`src/rtl/mux_n_seq.sv`:
```
// N-lane registered mux for the FFT datapath with an optional internal lane sequencer
// that steps through lanes every HOLD accepted samples (SDF/commutator switch pattern).
`ifndef DATA_WIDTH
`define DATA_WIDTH 16
`endif

module mux_n_seq #(
    parameter int DATA_WIDTH = `DATA_WIDTH,
    parameter int NUM_IN     = 2,
    parameter int HOLD       = 1,
    parameter int SEL_W      = $clog2(NUM_IN)
) (
    input  logic                         clk,
    input  logic                         rst,
    input  logic                         in_valid,
    input  logic [NUM_IN*DATA_WIDTH-1:0] data_in,
    input  logic                         sel_mode,
    input  logic [SEL_W-1:0]             sel_ext,
    input  logic                         seq_clear,
    output logic                         out_valid,
    output logic [DATA_WIDTH-1:0]        result,
    output logic [SEL_W-1:0]             sel_cur,
    output logic                         sel_err
);

    localparam int CNT_W = $clog2(HOLD + 1);

    if (NUM_IN < 2 || NUM_IN > 8) begin : g_bad_num_in
        $error("mux_n_seq: NUM_IN must be in 2..8");
    end
    if (HOLD < 1 || HOLD > 1024) begin : g_bad_hold
        $error("mux_n_seq: HOLD must be in 1..1024");
    end

    logic                  out_valid_q, out_valid_d;
    logic [DATA_WIDTH-1:0] result_q, result_d;
    logic [SEL_W-1:0]      sel_cur_q, sel_cur_d;
    logic                  sel_err_q, sel_err_d;
    logic [SEL_W-1:0]      seq_sel_q, seq_sel_d;
    logic [CNT_W-1:0]      hold_cnt_q, hold_cnt_d;

    logic [SEL_W-1:0]      sel_eff;
    logic [SEL_W-1:0]      base_sel;
    logic [CNT_W-1:0]      base_cnt;
    logic [DATA_WIDTH-1:0] lane_data;
    logic                  lane_hit;

    always_comb begin
        sel_eff   = sel_mode ? (seq_clear ? '0 : seq_sel_q) : sel_ext;
        lane_data = '0;
        lane_hit  = 1'b0;
        for (int unsigned k = 0; k < NUM_IN; k++) begin
            if (sel_eff == SEL_W'(k)) begin
                lane_data = data_in[k*DATA_WIDTH +: DATA_WIDTH];
                lane_hit  = 1'b1;
            end
        end
    end

    // A clear restarts from (lane 0, count 0) and the same-cycle auto sample then
    // advances from there, giving hold_cnt=1 after the edge for HOLD>1.
    always_comb begin
        base_sel   = seq_clear ? '0 : seq_sel_q;
        base_cnt   = seq_clear ? '0 : hold_cnt_q;
        seq_sel_d  = base_sel;
        hold_cnt_d = base_cnt;
        if (in_valid && sel_mode) begin
            if (base_cnt == CNT_W'(HOLD - 1)) begin
                hold_cnt_d = '0;
                seq_sel_d  = (base_sel == SEL_W'(NUM_IN - 1)) ? '0 : base_sel + 1'b1;
            end else begin
                hold_cnt_d = base_cnt + 1'b1;
            end
        end
    end

    always_comb begin
        out_valid_d = in_valid;
        result_d    = result_q;
        sel_cur_d   = sel_cur_q;
        sel_err_d   = sel_err_q;
        if (in_valid) begin
            result_d  = lane_data;
            sel_cur_d = sel_eff;
            if (!lane_hit) begin
                sel_err_d = 1'b1;
            end
        end
    end

    always_ff @(posedge clk) begin
        if (rst) begin
            out_valid_q <= 1'b0;
            result_q    <= '0;
            sel_cur_q   <= '0;
            sel_err_q   <= 1'b0;
            seq_sel_q   <= '0;
            hold_cnt_q  <= '0;
        end else begin
            out_valid_q <= out_valid_d;
            result_q    <= result_d;
            sel_cur_q   <= sel_cur_d;
            sel_err_q   <= sel_err_d;
            seq_sel_q   <= seq_sel_d;
            hold_cnt_q  <= hold_cnt_d;
        end
    end

    assign out_valid = out_valid_q;
    assign result    = result_q;
    assign sel_cur   = sel_cur_q;
    assign sel_err   = sel_err_q;

endmodule

```
`config.mk`:
```
export PLATFORM = asap7
export DESIGN_NAME = mux_n_seq
export DESIGN_NICKNAME = d
export VERILOG_FILES = /design/src/rtl/mux_n_seq.sv
export SDC_FILE = /design/constraint.sdc
export NUM_CORES = 1
export LEC_CHECK = 0
export BUFFER_PORTS_ARGS = -buffer_cell BUFx3_ASAP7_75t_R
export CORE_MARGIN = 2
export CORE_UTILIZATION = 45
export CORNER = BC
export CTS_CLUSTER_DIAMETER = 10
export CTS_CLUSTER_SIZE = 25
export DETAILED_ROUTE_END_ITERATION = 8
export PLACE_DENSITY = 0.74
export SLEW_MARGIN = 15
export SYNTH_ARGS = -nofsm -noshare
export SYNTH_HDL_FRONTEND = slang
export SYNTH_SLANG_ARGS = --single-unit
export TNS_END_PERCENT = 100
```
`constraint.sdc`:
```
# times in ps, capacitances in fF
create_clock -name clk -period 340 [get_ports clk]
set_clock_uncertainty 20 [all_clocks]
set_input_delay 51 -clock clk [delete_from_list [all_inputs] [get_ports clk]]
set_output_delay 51 -clock clk [all_outputs]
set_load 2 [all_outputs]
```
Yosys cells after proc, flatten, opt, wreduce, memory -nomap -nowiden
Index checks and enable logic that the tools add are counted.
W data, S select, Z words.

cells by class
  $add $sub $neg = 2
  muxes and demuxes = 9
  reduce and logical (&&, ||, !) cells = 1

operator list
  operator               number
  $mux W16               1
  $mux W1                8
  $add A1 B1 Y1 const B  2
  $logic_and A1 B1 Y1    1

storage, ports and cells
  register bits after elaboration = 20
  input port bits = 38
  output and inout bits = 19

Logic depth before layout (Yosys ltp)
Gate-level depths: netlist (run 1).

  depth in word-level cells = 5
  gate-level depth with buffers = 6

Worst setup path after synthesis (run 1)
Ideal clock, no wire load.

  kind = input-to-reg
  from = input port seq_clear
  to = register result_q[14], in the netlist result[14]
  setup time = 10.1 ps
  arrival time = 163.3 ps
  data required time = 309.9 ps
  slack = 146.6 ps
  stages on the path = 6
  cell sequence = BUFx6f > NOR2x2 > BUFx6f > AND3x1 > OR5x1 > OA211x2

between the ends
  cells in the longest elaborated chain, start to end = 3

ends and longest elaborated chain
  item                    line  RTL
  start: declaration      19    input logic seq_clear,
  $mux W1 (2 in a row)    49    sel_eff = sel_mode ? (seq_clear ? '0 : seq_sel_q) : sel_ext;
  $mux W16                53    if (sel_eff == SEL_W'(k)) begin
  end signal: assignment  101   result_q <= result_d;
  end: declaration        36    logic [DATA_WIDTH-1:0] result_q, result_d;

No other way between the ends.
A chain may end at the register's enable or synchronous reset.

Final worst setup path (run 1)
  from = register seq_sel_q
  to = register result_q[5], in the netlist result[5]

between the ends
  cells in the longest elaborated chain, start to end = 3

ends and longest elaborated chain
  item                      line  RTL
  start: declaration        39    logic [SEL_W-1:0] seq_sel_q, seq_sel_d;
  start signal: assignment  104   seq_sel_q <= seq_sel_d;
  $mux W1 (2 in a row)      49
  $mux W16                  53

No other way between the ends.

==> results of run 1 <==
## placed cells by master, fill, tap and decap left out
cell type and instances:
AND2x2 3, AND3x1 48, AO21x1 1, AO32x1 1, AOI211x1 1, BUFx2 3
BUFx3 55, BUFx4f 1, DFFHQNx1 20, INVx1 21, INVx3 1, INVx4 1
NAND2x1 2, NOR2x2 1, OA211x2 33, OR4x1 1, OR5x1 16, TIELOx1 1
## where the power goes
part	total, W	switching [W]	internal (W)	leakage (nW)
registers	0.0000980	0.00000298	0.0000950	3.22
logic	0.0000703	0.0000316	0.0000387	11.6
clock network	0.0000482	0.0000291	0.0000191	0.217
## cell families (layout without fill, tap and decap cells)
logic type             Yosys count  count (layout)  synth area share (%)
flip-flops                      20              20                 29.48
AND/OR/NAND/NOR                 71              71                 34.12
other                            1               1                0.2211
buffers and inverters           43              82                 14.81
AO/OA/AOI/OAI                   36              36                 21.37
## routing by layer
metal  wire length, um  track usage (%)  vias up
M7                   0                0        -
M6                   0                0        0
M5                  42            3.221        0
M4                  65            1.728       37
M3                 257            11.14      174
M2                 170            11.37      950
M1                   -                -      715
## sequential cells by signal, summed over array words and instances (netlist names)
register / flops
result: 16
sel_cur: 1
hold_cnt_q: 1
seq_sel_q: 1
out_valid: 1
## worst paths after layout
| check | from | endpoint | depth (start not counted) |
|---|---|---|---|
| setup / recovery | seq_sel_q | result[5] | 4 |
| hold / removal | rst | sel_cur | 2 |
| setup reg to reg | seq_sel_q | result[5] | 4 |
| hold reg to reg | sel_cur | sel_cur | 1 |
## area by class of cell
type / instances / area, um^2
clock buffer: 4 / 0.3353
fill: 229 / 16.15
inverter: 23 / 1.079
multi-input combinational: 107 / 10.98
sequential: 20 / 5.832
tap: 46 / 1.341
tie: 1 / 0.04374
timing repair buffer: 55 / 4.811
## worst max-delay path: stages (launching register included)
cell,delay (ps)
DFFHQNx1,79
NOR2x2,46
AND3x1,23
OR5x1,30
OA211x2,28
## through the flow
stage	instances	instance area [um^2]	hold slack [ps]	total power, W
2_1_floorplan	171	19.79	20.21	0.0001490
3_3_place_gp	252	24.09	21.87	0.0001707
3_5_place_dp	252	24.09	22.80	0.0001715
4_1_cts	256	24.42	1.210	0.0002165
5_1_grt	256	24.42	0.7282	0.0002223
6_report	256	24.42	0.8022	0.0002164
==> results.cfg, run 1 <==
[floorplan]
die_w_um = 10.63
dieArea_um2 = 113.0
coreArea_um2 = 40.58
die_h_um = 10.63
start_util_pct = 48.76
ios = 57
rows = 23

[clock_tree]
cts_buffers = 3
postCtsSetupBuffers = 0
cts_hold_buf = 0
clk_pin_slew_ps = 26
clkLatencyLatePin_ps = 34
clockBufferDepth = 2
htree_levels = 1
cts_tree = built
numClockSinks = 20
cts_resized = 0
clockRootBuffer = BUFx2

[global_route]
gr-total-overflow = 0
grt_max_degree = 38
groute.usage.overall_pct = 5.642
grt_pass1_vias = 1740
grt_pass1_wl_um = 847

[yosys]
ys_warn_count = 1
yosysMostFrequentCell = AND3x1
yosys-top-cells-area = DFFHQNx1, AND3x1, OA211x2
synth_area_per_cell_um2 = 0.1157
ys_seq_elements = 20
yosysUniqueCellTypes = 19
ys_seq_area_share_pct = 29.48
yosys-top-cells-count = AND3x1, OA211x2, INVx1
ys.flop_type = DFFHQNx1
syn_nets = 209
synthCells = 171
yosysTopAreaCellShare_pct = 29.48
async_reset_ff_share_pct = 0
yosys.area.top_type = DFFHQNx1
syn_area_um2 = 19.79

[setup_path]
path_class = reg -> reg
cp_data_arrival_time_ps = 243
start_kind = register
worstPathRequired_ps = 355
cp-end-kind = register
rrSetupSlack_ps = 112
crit_path_max_fanout = 18

[detailed_routing]
wl_um = 536
dr_total_vias = 1876
drt_iter0_drc = 46
ant_nets = 0
drc = 0
routedWlPerCell_um = 2.094
vias_per_cell = 7.328
drt_pass1_iterations = 3

[worst_hold_path]
hp-class = in -> reg

[timing]
period_minus_slack_ps = 228.2
setup_tns_ps = 0
slew_headroom_pct = 70.70
timing.fmax_ghz = 4.382
worst_pin_slew_ps = 93.75
finalSetupViolCount = 0
final_max_slew_viol_count = 0
fin_crit_sh_pct = 67.12
setup_slack_ps = 111.8
rsz0062_at_grt = no
hold_viol_final = 0

[run]
drv_cap = 0

[power]
power_density_nw_per_um2 = 8862
vdd_drop_max_mv = 2.632
power_leakage_nw = 15.08

[placed_design]
dp_hpwl_um = 406.8
pre_cts_slack_ps = 106.3
place_congestion = 0.5151
portBuffers = 55

[finish]
areaGrowthSynthToFinish_pct = 23.43
antennaDiodeCount = 0
final_util_pct = 60.19
final_nets = 249
drive_above_1_share_pct = 46.67

[outcome]
run_status = finished, final reports clean
Power figures use the tool's default switching activity.
==> run 2: changes to the inputs <==
- PLACE_DENSITY: 0.74 -> 0.77
- clock period: 340 -> 200 ps (I/O delays scaled with it)
==> run 2 against run 1 <==
Routed wire length shrank 0.93%. Sequential cell count did not move. Sequential share of layout area down 0.50 points. Worst setup slack worse by 92 ps. First-iteration DRC count up 57%. Power up 64%. Core utilization increased by 1.3 points. Critical path type unchanged. Largest cell class unchanged.
==> results.cfg, run 2 (same netlist as run 1, synthesis figures left out) <==
[finish]
antennaDiodeCount = 0
areaGrowthSynthToFinish_pct = 26.09
final_cells = 262
drive_above_1_share_pct = 48.15
layout_common_cells = BUFx3, AND3x1, OA211x2, INVx1, DFFHQNx1
final_nets = 256
largest_reg_flops = 16
num-fill-cells = 220
layout_commonest_cell = BUFx3

[global_route]
grtUsagem2_pct = 10.70
grt_pass1_wl_um = 830
m4_usage_pct = 1.512
grt_most_used_layer = M3
gr-total-overflow = 0
groute.usage.overall_pct = 5.587
use_m3_pct = 11.47
grt_max_degree = 33
grt_pass1_vias = 1726

[floorplan]
die_h_um = 10.63
ios = 57
coreArea_um2 = 40.58
dieArea_um2 = 113.0
die_w_um = 10.63
start_util_pct = 48.76
rows = 23

[setup_path]
r2r-start = seq_sel_q
r2r_cells = 4
worstPathRequired_ps = 213
path_class = reg -> reg
cp_data_arrival_time_ps = 193
crit_top_cell = OA211x2
cp_num_buf_inv = 1
critPathTopFamily = compound AO/OA/AOI/OAI gates
critPathMaxStageDelay_ps = 47
start_kind = register
cp-end-kind = register
critical-path-slowest-cell = DFFHQNx1
path_depth = 4
startpoint = seq_sel_q
r2r-end = result[0]
rrSetupSlack_ps = 20
crit_path_cell_trace = BUFx3 > OA211x2 > OR5x1 > OA211x2
crit_path_max_fanout = 17

[placed_design]
dp_hpwl_um = 417.1
place_congestion = 0.5114
dp_cells = 257
portBuffers = 55

[power]
p_comb_share_pct = 35.3
power.internal_w = 0.0002511
power_density_nw_per_um2 = 14220
p_sw_w = 0.0001035
pwr-share-clk_pct = 18.2
power_leakage_nw = 15.52
seqPwrFrac_pct = 46.5
p_sw_share_pct = 29.19
vdd_drop_max_mv = 3.757

[timing]
hold_viol_final = 0
final_max_slew_viol_count = 0
period_minus_slack_ps = 179.8
rsz0062_at_grt = no
finalSetupViolCount = 0
timing.fmax_ghz = 5.560
slew_headroom_pct = 73.97
worst_pin_slew_ps = 83.29
setup_tns_ps = 0
fin_crit_sh_pct = 89.92

[clock_tree]
postCtsSetupBuffers = 0
numClockSinks = 20
clk_pin_slew_ps = 24
cts_tree = built
clockBufferDepth = 2
cts_resized = 0
clkLatencyLatePin_ps = 34
htree_levels = 1
clockRootBuffer = BUFx2
cts_buffers = 3

[detailed_routing]
dr_total_vias = 1842
drt_iter0_drc = 72
routedWlPerCell_um = 2.027
vias_per_cell = 7.031
drc = 0
ant_nets = 0
drt_pass1_iterations = 3
wl_um = 531

[worst_hold_path]
hold_start = seq_clear
hp-class = in -> reg
hold_end = hold_cnt_q
whs_path_depth = 3

[run]
drv_cap = 0

[outcome]
run_status = finished, final reports clean
## run 2: changes by cell type in the layout (fill, tap and decap cells not counted), sizes merged
cell | previous run | this run
BUF | 59 | 65
## run 2: how the worst max path moves through the flow
stage / slack (ps) / end
2_1_floorplan: 17 / result[14]
3_3_place_gp: 5 / result[13]
3_5_place_dp: 4 / result[0]
4_1_cts: 23 / result[0]
5_1_grt: 19 / result[0]
6_report: 20 / result[0]
## run 2: area by class of cell
class / instances / area [um^2] / area share (%)
clock buffer: 3 / 0.2187 / 0.8767
inverter: 23 / 1.079 / 4.325
multi-input combinational: 107 / 10.98 / 44.01
sequential: 20 / 5.832 / 23.38
tap: 46 / 1.341 / 5.377
tie: 1 / 0.04374 / 0.1753
timing repair buffer: 62 / 5.453 / 21.86
## run 2: power by group through the flow
| stage | Combinational (W) | Sequential [W] | Clock (W) |
|---|---|---|---|
| final | 0.000125 | 0.000165 | 0.0000646 |
| after CTS | 0.000125 | 0.000165 | 0.0000650 |
| after global routing | 0.000130 | 0.000165 | 0.0000690 |
| after detailed placement | 0.000124 | 0.000171 | 0 |
| after global placement | 0.000123 | 0.000170 | 0 |
| after floorplan | 0.0000833 | 0.000170 | 0 |
## run 2: per-stage QoR
| step | util [%] | setup slack, ps | hold slack, ps | total power [W] | cell area, um^2 |
|---|---|---|---|---|---|
| floorplan | - | 17.45 | 5.808 | 0.0002533 | 19.79 |
| global placement | 60.58 | 5.216 | 20.18 | 0.0002932 | 24.58 |
| detailed placement | 60.58 | 4.019 | 20.40 | 0.0002948 | 24.58 |
| CTS | 61.48 | 22.52 | 1.098 | 0.0003552 | 24.95 |
| global route | 61.48 | 18.55 | 2.675 | 0.0003644 | 24.95 |
| finish | 61.48 | 20.15 | 1.242 | 0.0003547 | 24.95 |
## run 2: per-layer routing
metal	vias to the layer above	routed length, um
M7	-	0
M6	0	0
M5	0	49
M4	40	55
M3	144	261
M2	930	164
M1	728	-
## run 2: what timing repair did
action                                 in CTS  in global routing
setup endpoints to repair                   0                  0
hold buffers                                2                  0
endpoints found under the hold margin       2                  0
## run 2: worst min-delay path: cells and delay by family
family                 cells  cell delay, ps
AND/OR/NAND/NOR            1              15
buffers and inverters      2              23
